`config.mk`:
```
export PLATFORM = asap7
export DESIGN_NAME = snake_body_store
export DESIGN_NICKNAME = d
export VERILOG_FILES = /design/src/rtl/snake_body_store.sv
export SDC_FILE = /design/constraint.sdc
export NUM_CORES = 1
export LEC_CHECK = 0
export ABC_AREA = 0
export BUFFER_PORTS_ARGS = -buffer_cell BUFx4_ASAP7_75t_R
export CAP_MARGIN = 20
export CELL_PAD_IN_SITES_DETAIL_PLACEMENT = 2
export CELL_PAD_IN_SITES_GLOBAL_PLACEMENT = 2
export CORE_MARGIN = 2
export CORE_UTILIZATION = 48
export CORNER = TC
export CTS_BUF_LIST = BUFx8_ASAP7_75t_R
export DETAILED_ROUTE_END_ITERATION = 8
export GPL_TIMING_DRIVEN = 0
export MAX_ROUTING_LAYER = M5
export PLACE_DENSITY_LB_ADDON = 0.1
export SLEW_MARGIN = 20
export SYNTH_ARGS = -nofsm -noshare
export SYNTH_HDL_FRONTEND = slang
export SYNTH_SLANG_ARGS = --single-unit
```
`constraint.sdc`:
```
# times in ps, capacitances in fF
create_clock -name clock_25 -period 650 [get_ports clock_25]
set_input_delay 130 -clock clock_25 [delete_from_list [all_inputs] [get_ports clock_25]]
set_output_delay 130 -clock clock_25 [all_outputs]
set_load 0.5 [all_outputs]
```
`src/rtl/snake_body_store.sv`:
```
// Snake body coordinate store: shifts on each move tick, grows on request, streams
// every entry as an index/coordinate pair and scans the streamed pairs for self-collision.
module snake_body_store #(
    parameter int SNAKE_LENGTH_BIT = 4,
    parameter int SNAKE_LENGTH_MAX = 16,
    parameter int INIT_LENGTH      = 2,
    parameter int INIT_X           = 10,
    parameter int INIT_Y           = 40
) (
    input  logic                        clock_25,
    input  logic                        reset,
    input  logic                        move_tick,
    input  logic                        grow,
    input  logic [6:0]                  snake_head_x,
    input  logic [6:0]                  snake_head_y,
    output logic [6:0]                  snake_body_x,
    output logic [6:0]                  snake_body_y,
    output logic [SNAKE_LENGTH_BIT-1:0] body_count,
    output logic [SNAKE_LENGTH_BIT-1:0] snake_length,
    output logic                        self_hit
);

    localparam int DEPTH = SNAKE_LENGTH_MAX - 1;
    localparam logic [SNAKE_LENGTH_BIT-1:0] LAST_IDX = SNAKE_LENGTH_BIT'(DEPTH - 1);
    localparam logic [SNAKE_LENGTH_BIT-1:0] LEN_MAX  = SNAKE_LENGTH_BIT'(DEPTH);

    logic [6:0]                  r_body_x [DEPTH];
    logic [6:0]                  r_body_y [DEPTH];
    logic                        r_scan_armed;
    logic [SNAKE_LENGTH_BIT-1:0] w_next_idx;

    assign w_next_idx = (body_count == LAST_IDX) ? '0 : body_count + 1'b1;

    always_ff @(posedge clock_25 or negedge reset) begin
        if (!reset) begin
            for (int i = 0; i < DEPTH; i++) begin
                if (i < INIT_LENGTH) begin
                    r_body_x[i] <= 7'(INIT_X - 1 - i);
                    r_body_y[i] <= 7'(INIT_Y);
                end else begin
                    r_body_x[i] <= '0;
                    r_body_y[i] <= '0;
                end
            end
            snake_length <= SNAKE_LENGTH_BIT'(INIT_LENGTH);
            body_count   <= '0;
            snake_body_x <= '0;
            snake_body_y <= '0;
            self_hit     <= 1'b0;
            r_scan_armed <= 1'b0;
        end else begin
            // The stream reads the pre-edge array, so the tick-edge pair is still pre-shift.
            body_count   <= w_next_idx;
            snake_body_x <= r_body_x[w_next_idx];
            snake_body_y <= r_body_y[w_next_idx];

            if (move_tick) begin
                r_body_x[0] <= snake_head_x;
                r_body_y[0] <= snake_head_y;
                for (int i = 1; i < DEPTH; i++) begin
                    r_body_x[i] <= r_body_x[i-1];
                    r_body_y[i] <= r_body_y[i-1];
                end
                if (grow && (snake_length < LEN_MAX)) begin
                    snake_length <= snake_length + 1'b1;
                end
                self_hit     <= 1'b0;
                r_scan_armed <= 1'b0;
            end else begin
                // Arming one edge late skips the stale pre-shift pair.
                r_scan_armed <= 1'b1;
                if (r_scan_armed && (body_count < snake_length) &&
                    (snake_body_x == snake_head_x) && (snake_body_y == snake_head_y)) begin
                    self_hit <= 1'b1;
                end
            end
        end
    end

endmodule
```
==> run_results.csv, run 1 <==
group,metric,value,unit
clock_tree,worstSkewPairLatency,87,ps
placement,place.port_buffers,40,
timing,count_of_endpoints_failing_setup_in_the_final_report,0,
clock_tree,cts_resized,0,
setup_path,critical-path-top-cell-by-count,"BUFx2_ASAP7_75t_R",
yosys,post_synth.cell_area_avg,0.146,µm²
setup_path,cp_max_fo,10,
worst_hold_path,hold_class,"in -> async",
setup_path,critical_path.reg2reg.startpoint,"body_count[2]",
clock_tree,clkSlewWorstSetupHoldPaths,15,ps
die,die_height,23.3,µm
grt,grtUsageTotal,14.5,%
die,die-width,23.3,µm
setup_path,timing.critical_path.cells,"INVx1 -> BUFx2 -> BUFx2 -> BUFx4",
layout,nets,1547,
clock_tree,holdBufCountCts,0,
setup_path,worst-endpoint-arrival,317,ps
placement,globalplace.congestion,0.659,
routing,first_iter_violations,277,
pwr,total_leakage_power,163,nW
timing,max_slew_violation_count,0,
yosys,post_synth_and_or_nand_nor_area_fraction,15.2,%
yosys,syn_area,178,µm²
placement,detailed_place_hpwl,3670,µm
layout,area_growth_syn_to_layout,15.2,%
routing,ant_nets,0,
routing,postRouteWirelength,5070,µm
clock_tree,tritoncts,"built",
timing,timing.final.crit_share,68.7,%
die,io_pins,41,
timing,final_period_minus_worst_setup_slack,447,ps
layout,antenna-diode-count,0,
timing,timing.max_slew.rel_slack,41.6,%
placement,placement.cell_area,198,µm²
grt,global_route.overflow_total,0,
grt,first_pass_grt_wire_length,7510,µm
routing,drt-wirelength-per-cell,3.00,µm
setup_path,critPathKind,"reg -> out",
layout,design_area,205,µm²
timing,tns,0,ps
setup_path,critical_path.reg2reg.endpoint,"snake_body_y[3]",
yosys,synth_comb_area_leader,"compound AO/OA/AOI/OAI gates",
die,floorplan.initialDensity,49.1,%
yosys,synth-adder-area-share,0.147,%
setup_path,cp_slowest_stage_delay,74,ps
timing,fmaxAchievable,2240,MHz
clock_tree,post_cts.repair.setup_buffers,0,
setup_path,worst_setup_path_end_kind,"output pin",
run,timing.max_cap.violations,0,
pwr,powerDensity,5360,nW/µm²
setup_path,reg_to_reg_slack_setup,313,ps
clock_tree,numCtsBuffers,29,
die,die_area,542,µm²
grt,grt_pass1_vias,12309,
setup_path,cp-start-kind,"flip-flop",
pwr,maximum_resistive_drop_on_vdd,1.83,mV
yosys,synth_cell_types,31,
yosys,synth_seq_cells,234,
die,area_of_the_placeable_core,363,µm²
timing,tightest_slew,187,ps
setup_path,slowest_stage,"DFFASRHQNx1_ASAP7_75t_R",
clock_tree,tritoncts_num_sinks,234,
timing,grt_setup_unrepaired,"no",
clock_tree,cts.root.buffer_cell,"BUFx8_ASAP7_75t_R",
setup_path,ff2ff_path_depth,7,
clock_tree,cts_max_level,1,
routing,via_per_inst,7.79,
routing,post_route_drc_violation_count,0,
clock_tree,clock_path_buffers,3,
layout,layout.cells.most_common_list,"OA21x2_ASAP7_75t_R, DFFASRHQNx1_ASAP7_75t_R, TIEHIx1_ASAP7_75t_R, NAND2x1_ASAP7_75t_R, INVx1_ASAP7_75t_R",
routing,route.vias.total,13162,
setup_path,crit_required,520,ps
routing,detailedRoute.firstPassIterationCount,4,
layout,layout.cells.most_common,"OA21x2_ASAP7_75t_R",
yosys,synth-compound-area-share,26.5,%
yosys,netlist_instances,1223,
grt,pin_count_of_the_biggest_net_entering_global_routing,93,
layout,drive_above_1_share,33.9,%
yosys,synth.yosys.seq_area_share,49.7,%
timing,worst_clock_skew,6.90,ps
setup_path,critPathLaunch,"body_count[2]",
outcome,outcome,"complete, no violations",
die,fp-row-count,70,
yosys,yosys.area_share.xor_xnor,0.932,%
yosys,synthesis.yosys.warnings,1,
timing,hold_violations,0,
[sequential cells by signal, summed over array words and instances, names as in the netlist]
signal / count
body_count: 4
r_body_x: 105
r_body_y: 105
r_scan_armed: 1
self_hit: 1
snake_body_x: 7
snake_body_y: 7
snake_length: 4
[layer usage]
metal	global-route usage, %	routed length, µm
M2	26.4	1940
M3	23.7	2580
M4	2.23	446
M6	-	0
M7	-	0
M5	1.58	103
[cells by family after synthesis]
group	after synthesis
DFF	234
xor gates and xnor gates	10
AOI/OAI and AO/OA	450
and+or+nand+nor	306
buffers and inverters	220
other	1
adders and majority gates	2
[cell usage after synthesis]
master / n / share of area [%]
AND2x2_ASAP7_75t_R: 2 / 0.098
AND2x4_ASAP7_75t_R: 1 / 0.082
AND3x1_ASAP7_75t_R: 1 / 0.049
AO21x1_ASAP7_75t_R: 76 / 3.7
AO22x1_ASAP7_75t_R: 2 / 0.15
AO32x1_ASAP7_75t_R: 14 / 0.92
AOI211x1_ASAP7_75t_R: 1 / 0.098
AOI21x1_ASAP7_75t_R: 18 / 1.2
BUFx2_ASAP7_75t_R: 76 / 3.1
BUFx3_ASAP7_75t_R: 14 / 0.69
BUFx6f_ASAP7_75t_R: 7 / 0.57
DFFASRHQNx1_ASAP7_75t_R: 234 / 50
INVx1_ASAP7_75t_R: 120 / 2.9
INVx2_ASAP7_75t_R: 3 / 0.098
MAJx2_ASAP7_75t_R: 2 / 0.15
NAND2x1_ASAP7_75t_R: 203 / 10
NAND2x2_ASAP7_75t_R: 2 / 0.16
NOR2x1_ASAP7_75t_R: 17 / 0.83
NOR2x2_ASAP7_75t_R: 2 / 0.16
OA211x2_ASAP7_75t_R: 28 / 1.8
OA21x2_ASAP7_75t_R: 266 / 15
OA222x2_ASAP7_75t_R: 14 / 1.4
OAI21x1_ASAP7_75t_R: 29 / 1.9
OAI22x1_ASAP7_75t_R: 2 / 0.16
OR2x2_ASAP7_75t_R: 15 / 0.74
OR3x1_ASAP7_75t_R: 56 / 2.7
OR4x1_ASAP7_75t_R: 5 / 0.29
OR5x1_ASAP7_75t_R: 2 / 0.13
TIEHIx1_ASAP7_75t_R: 1 / 0.025
XNOR2x1_ASAP7_75t_R: 4 / 0.39
XNOR2x2_ASAP7_75t_R: 6 / 0.54
[area by class of cell]
class                   count  area, µm²
flip-flops and latches    234       88.7
plain buffers              97       7.79
multi-input cells         768       76.5
clock inverters            11      0.554
clock buffers              41       7.17
fillers                  2464        158
well taps                 140       4.08
inverters                 123       5.42
repair buffers             42       5.06
tie cells                 234       10.2
[critical path: cells and delay by family, from the launching register on]
family	cells	cell delay [ps]
DFF	1	74
buffers and inverters	4	152
[power breakdown]
group          internal (W)  total, W  switching [W]  leakage [nW]
Clock              0.000215  0.000373       0.000157          10.2
Sequential         0.000464  0.000523      0.0000587          45.4
Combinational      0.000108  0.000205      0.0000974           107
Total              0.000787   0.00110       0.000313           163
[through the flow]
stage | setup slack (ps) | total power (W) | utilization (%) | cells | hold WS [ps]
after floorplan | 315 | 0.000680 | - | 1456 | 56.4
after global placement | 162 | 0.000728 | 54.2 | 1636 | 58.7
after detailed placement | 274 | 0.000733 | 54.4 | 1638 | 60.0
after CTS | 205 | 0.00110 | 56.6 | 1690 | 41.3
after global routing | 191 | 0.00113 | 56.6 | 1690 | 39.2
final | 203 | 0.00110 | 56.6 | 1690 | 42.9
[how the worst max path moves through the flow]
stage               endpoint  slack [ps]  cells past startpoint
3_5_place_dp        self_hit         274                      7
5_1_grt        body_count[2]         191                      4
6_report       body_count[2]         203                      4
2_1_floorplan       self_hit         315                      6
4_1_cts        body_count[2]         205                      4
3_3_place_gp   r_body_y[101]         162                      1
Note: power is estimated with default switching activity, not from simulation.
==> run 2, diff against run 1 <==
Settings changed: ABC_AREA 0 to 1, CORE_UTILIZATION 48 to 45.
Clock period 650 ps to 460 ps, I/O delays scaled along.
==> run 2 against run 1 <==
Effect of this change:
- die area increased by 17%
- wire length is 16% higher
- cell area increased by 11%
- worst setup slack worse by 160 ps
- critical path depth is 2 higher
- final cell count grew 9.5%
==> run_results.csv, run 2 <==
group,metric,value,unit
clock_tree,holdBufCountCts,0,
setup_path,ff2ff_path_depth,10,
die,floorplan.initialDensity,45.9,%
grt,grt_pass1_vias,13193,
routing,ant_nets,0,
setup_path,critPathLaunch,"body_count[0]",
grt,m3_usage,22.1,%
die,die_area,632,µm²
clock_tree,clock_path_buffers,3,
timing,timing.max_slew.rel_slack,30.9,%
yosys,synth.yosys.seq_area_share,44.1,%
grt,grtUsageTotal,14.2,%
routing,drt-wirelength-per-cell,3.18,µm
yosys,post_synth.cell_area_avg,0.147,µm²
timing,timing.final.crit_share,91.0,%
timing,final_period_minus_worst_setup_slack,419,ps
die,fp-row-count,77,
grt,grtUsagem2,27.6,%
layout,nets,1691,
timing,fmaxAchievable,2390,MHz
die,die-width,25.1,µm
run,timing.max_cap.violations,0,
setup_path,worst-endpoint-arrival,327,ps
layout,area_growth_syn_to_layout,13.5,%
yosys,synth-main-ff-cell,"DFFASRHQNx1_ASAP7_75t_R",
setup_path,cp_max_fo,10,
placement,detailed_place_hpwl,4300,µm
timing,count_of_endpoints_failing_setup_in_the_final_report,0,
yosys,syn_area,201,µm²
layout,antenna-diode-count,0,
clock_tree,numCtsBuffers,30,
grt,first_pass_grt_wire_length,8600,µm
placement,place.port_buffers,40,
grt,globalRoute.busiestLayer,"M2",
setup_path,reg_to_reg_slack_setup,121,ps
yosys,synth_seq_cells,234,
layout,biggestRegsByFlops,"r_body_x x105, r_body_y x105",
die,die_height,25.1,µm
setup_path,critPathKind,"reg -> out",
yosys,async_flop_share,100,%
clock_tree,cts.root.buffer_cell,"BUFx8_ASAP7_75t_R",
clock_tree,post_cts.repair.setup_buffers,0,
grt,pin_count_of_the_biggest_net_entering_global_routing,85,
pwr,maximum_resistive_drop_on_vdd,3.20,mV
timing,postLayoutSetupSlackWorst,41.4,ps
clock_tree,tritoncts,"built",
yosys,netlist_instances,1366,
yosys,synth_largest_type_area_fraction,44.1,%
routing,via_per_inst,7.90,
placement,globalplace.congestion,0.658,
clock_tree,cts_resized,0,
yosys,synth_cell_types,27,
layout,layout.cells.most_common_list,"DFFASRHQNx1_ASAP7_75t_R, TIEHIx1_ASAP7_75t_R, NOR2x1_ASAP7_75t_R, AO21x1_ASAP7_75t_R, AOI21x1_ASAP7_75t_R",
setup_path,crit_required,368,ps
timing,max_slew_violation_count,0,
timing,tns,0,ps
clock_tree,clkSlewWorstSetupHoldPaths,15,ps
yosys,synth.most_common_cell,"DFFASRHQNx1_ASAP7_75t_R",
setup_path,cp-start-kind,"flip-flop",
pwr,powerDensity,6710,nW/µm²
placement,dpl_worst_slack,125,ps
routing,post_route_drc_violation_count,0,
layout,multi_input_area,96.0,µm²
die,area_of_the_placeable_core,438,µm²
grt,global_routing_m4_resource_utilization,2.17,%
routing,postRouteWirelength,5880,µm
layout,drive_above_1_share,14.2,%
worst_hold_path,hold_class,"in -> async",
pwr,total_leakage_power,151,nW
routing,detailedRoute.firstPassIterationCount,4,
yosys,cells_taking_the_most_area_after_synthesis,"DFFASRHQNx1_ASAP7_75t_R, NOR2x1_ASAP7_75t_R, AO21x1_ASAP7_75t_R",
clock_tree,tritoncts_num_sinks,234,
timing,grt_setup_unrepaired,"no",
yosys,synth_largest_area_cell,"DFFASRHQNx1_ASAP7_75t_R",
timing,tightest_slew,221,ps
clock_tree,worstSkewPairLatency,88,ps
layout,layout.filler_cells,2889,
setup_path,worst_setup_path_end_kind,"output pin",
timing,hold_violations,0,
clock_tree,cts_max_level,1,
routing,route.vias.total,14609,
setup_path,critical_path.reg2reg.startpoint,"body_count[2]",
outcome,outcome,"complete, no violations",
layout,area_used_by_sequential_logic_in_the_layout,88.7,µm²
routing,first_iter_violations,329,
die,io_pins,41,
yosys,synthesis.yosys.warnings,1,
setup_path,critical_path.reg2reg.endpoint,"snake_body_y[0]",
grt,global_route.overflow_total,0,
yosys,synth_commonest_cells,"DFFASRHQNx1_ASAP7_75t_R, NOR2x1_ASAP7_75t_R, AO21x1_ASAP7_75t_R",
timing,worst_clock_skew,6.06,ps
==> run 2: cell types whose count changed after synthesis, moves of 15 or more <==
cell | before | now
AOI211x1_ASAP7_75t_R | 1 | 98
BUFx2_ASAP7_75t_R | 76 | 93
OA211x2_ASAP7_75t_R | 28 | 0
NOR2x1_ASAP7_75t_R | 17 | 217
OAI21x1_ASAP7_75t_R | 29 | 127
NAND2x1_ASAP7_75t_R | 203 | 16
OA21x2_ASAP7_75t_R | 266 | 4
OR3x1_ASAP7_75t_R | 56 | 17
AO21x1_ASAP7_75t_R | 76 | 211
AOI21x1_ASAP7_75t_R | 18 | 157
OR2x2_ASAP7_75t_R | 15 | 0
==> run 2: layer usage <==
layer | vias to the layer above | wire, µm
M2 | 8737 | 2380
M1 | 4969 | -
M6 | 0 | 0
M5 | 0 | 82
M7 | - | 0
M3 | 828 | 2880
M4 | 75 | 535
==> run 2: worst max path at each step <==
stage,endpoint,cells past startpoint
final,body_count[0],6
after detailed placement,snake_body_y[4],9
after global placement,snake_length[1],1
after floorplan,snake_body_y[4],10
after global routing,body_count[0],6
after CTS,body_count[0],6
==> run 2: final cells by class <==
type | instances | share of cell area [%]
tie | 234 | 4.49
clock inverter | 18 | 0.364
sequential | 234 | 38.9
inverter | 127 | 2.49
timing repair buffer | 42 | 2.22
multi-input combinational | 882 | 42.1
clock buffer | 37 | 2.84
buffer | 122 | 4.64
tap | 154 | 1.97
==> run 2: cell families after synthesis <==
group                      after synthesis  synth area share, %
AOI/OAI and AO/OA                      598                 34.5
and+or+nand+nor                        267                 11.9
buffers and inverters                  249                 8.09
DFF                                    234                 44.1
xor gates and xnor gates                16                 1.28
adders and majority gates                1               0.0653
other                                    1               0.0218
==> run 2: worst max-delay path, stage by stage, from the launching register on <==
cell	delay, ps
DFFASRHQNx1_ASAP7_75t_R	60
BUFx6f_ASAP7_75t_R	26
INVx2_ASAP7_75t_R	14
BUFx6f_ASAP7_75t_R	24
BUFx3_ASAP7_75t_R	35
BUFx3_ASAP7_75t_R	40
BUFx4_ASAP7_75t_R	33
==> run 2: report_power, final <==
part / internal, W / switching [W]
clock: 0.000278 / 0.000227
sequential: 0.000573 / 0.000104
combinational: 0.000163 / 0.000186
==> run 2: per-stage QoR <==
step	instances	total power [W]	hold WS (ps)	util, %	instance area [µm²]
floorplan	1599	0.000935	55.6	-	211
global placement	1793	0.00102	58.5	50.2	220
detailed placement	1795	0.00103	58.6	50.4	221
CTS	1850	0.00153	5.09	52.1	228
global route	1850	0.00158	2.73	52.1	228
finish	1850	0.00153	8.24	52.1	228
==> run 3, diff against run 2 <==
Settings changed: ABC_AREA 1 to unset.
==> run 3 against run 2 <==
Effect of this change:
- cell area decreased by 9.8%
- register-to-register slack better by 3 ps
- first-iteration DRC count fell by 11%
- sequential power rose by 9.2%
- highest routed layer unchanged
==> run_results.csv, run 3 (same netlist as run 1, synthesis figures left out) <==
group,metric,value,unit
clock_tree,clock_path_buffers,3,
timing,tightest_slew,214,ps
clock_tree,tritoncts_num_sinks,234,
die,die-width,23.9,µm
setup_path,slowest_stage,"DFFASRHQNx1_ASAP7_75t_R",
grt,grt_pass1_vias,12036,
die,io_pins,41,
layout,drive_above_1_share,33.6,%
run,timing.max_cap.violations,0,
routing,postRouteWirelength,5000,µm
die,die_area,572,µm²
grt,pin_count_of_the_biggest_net_entering_global_routing,87,
setup_path,cp_max_fo,10,
layout,biggestRegsByFlops,"r_body_x x105, r_body_y x105",
clock_tree,holdBufCountCts,1,
placement,place.port_buffers,40,
die,area_of_the_placeable_core,391,µm²
placement,detailed_place_hpwl,3670,µm
timing,timing.final.crit_share,88.9,%
routing,detailedRoute.firstPassIterationCount,6,
grt,global_route.overflow_total,0,
layout,nets,1550,
setup_path,timing.critical_path.cells,"INVx1 -> BUFx2 -> BUFx2 -> BUFx4",
clock_tree,clkSlewWorstSetupHoldPaths,15,ps
timing,fmaxAchievable,2440,MHz
die,fp-row-count,73,
setup_path,worst-endpoint-arrival,317,ps
setup_path,worst_path_dominant_cell_family,"buffers and inverters",
pwr,powerDensity,7390,nW/µm²
clock_tree,cts.root.buffer_cell,"BUFx8_ASAP7_75t_R",
setup_path,reg_to_reg_slack_setup,125,ps
worst_hold_path,hold_class,"in -> async",
timing,count_of_endpoints_failing_setup_in_the_final_report,0,
placement,placement.cell_area,198,µm²
timing,hold_slack,15.3,ps
layout,area_growth_syn_to_layout,15.2,%
setup_path,cp_slowest_stage_delay,73,ps
timing,hold_violations,0,
clock_tree,tritoncts,"built",
setup_path,critical-path-top-cell-by-count,"BUFx2_ASAP7_75t_R",
outcome,outcome,"complete, no violations",
layout,design_area,206,µm²
routing,ant_nets,0,
routing,route.vias.total,12927,
clock_tree,worstSkewPairLatency,87,ps
placement,globalplace.congestion,0.645,
die,die_height,23.9,µm
pwr,total_leakage_power,163,nW
setup_path,cp-start-kind,"flip-flop",
setup_path,cp_num_buf_inv,4,
clock_tree,post_cts.repair.setup_buffers,0,
setup_path,crit_required,368,ps
setup_path,critPathKind,"reg -> out",
clock_tree,cts_resized,0,
routing,drt-wirelength-per-cell,2.94,µm
routing,via_per_inst,7.61,
layout,layout.cells.most_common,"OA21x2_ASAP7_75t_R",
routing,first_iter_violations,292,
clock_tree,cts_max_level,1,
timing,grt_setup_unrepaired,"no",
setup_path,worst_setup_path_end_kind,"output pin",
clock_tree,numCtsBuffers,30,
grt,grtUsageTotal,13.6,%
grt,first_pass_grt_wire_length,7410,µm
routing,post_route_drc_violation_count,0,
layout,layout.cells.most_common_list,"OA21x2_ASAP7_75t_R, DFFASRHQNx1_ASAP7_75t_R, TIEHIx1_ASAP7_75t_R, NAND2x1_ASAP7_75t_R, INVx1_ASAP7_75t_R",
layout,antenna-diode-count,0,
timing,max_slew_violation_count,0,
die,floorplan.initialDensity,45.7,%
pwr,maximum_resistive_drop_on_vdd,3.22,mV
timing,tns,0,ps
timing,final_period_minus_worst_setup_slack,409,ps
timing,timing.max_slew.rel_slack,33.1,%
timing,worst_clock_skew,7.40,ps
[run 3: path summary, 6_finish.rpt]
| path | from | endpoint | cells after the start |
|---|---|---|---|
| worst max register to register | body_count[3] | snake_body_y[3] | 7 |
| worst max-delay path | body_count[2] | body_count[2] | 4 |
| worst min register to register | self_hit | self_hit | 1 |
| min in group clock_25 | snake_head_y[4] | r_body_y[102] | 2 |
| max in group asynchronous | reset | r_body_x[28] | 4 |
| worst min-delay path | reset | r_body_y[99] | 2 |
[run 3: power by group]
group          internal (W)  switching (W)  total [W]
clock              0.000271       0.000220   0.000491
sequential         0.000656      0.0000826   0.000739
combinational      0.000153       0.000136   0.000290
[run 3: worst reg2reg max path: stages, from the launching register on]
cell and delay, ps:
DFFASRHQNx1_ASAP7_75t_R 87, OR2x2_ASAP7_75t_R 43, AO21x1_ASAP7_75t_R 23, BUFx3_ASAP7_75t_R 27
BUFx2_ASAP7_75t_R 42, OA222x2_ASAP7_75t_R 36, OR3x1_ASAP7_75t_R 40, OAI21x1_ASAP7_75t_R 16
[run 3: per-layer routing]
| metal | wire (µm) | track usage, % |
|---|---|---|
| M2 | 2010 | 25.5 |
| M3 | 2520 | 22.4 |
| M4 | 387 | 1.46 |
| M5 | 79 | 1.14 |
| M6 | 0 | - |
| M7 | 0 | - |
[run 3: through the flow]
step	utilization, %	power, W	instances	setup slack (ps)
finish	52.6	0.00152	1698	51.0
global placement	50.4	0.00103	1642	45.8
floorplan	-	0.000961	1456	163
global route	52.6	0.00157	1698	36.0
detailed placement	50.8	0.00104	1645	119
CTS	52.6	0.00153	1698	46.8
[run 3: area by class of cell]
class / instances / area, µm²
flip-flops and latches: 234 / 88.7
multi-input cells: 768 / 76.5
fillers: 2611 / 185
clock buffers: 36 / 6.30
repair buffers: 44 / 5.57
inverters: 123 / 5.42
plain buffers: 97 / 7.79
clock inverters: 16 / 0.831
well taps: 146 / 4.26
tie cells: 234 / 10.2
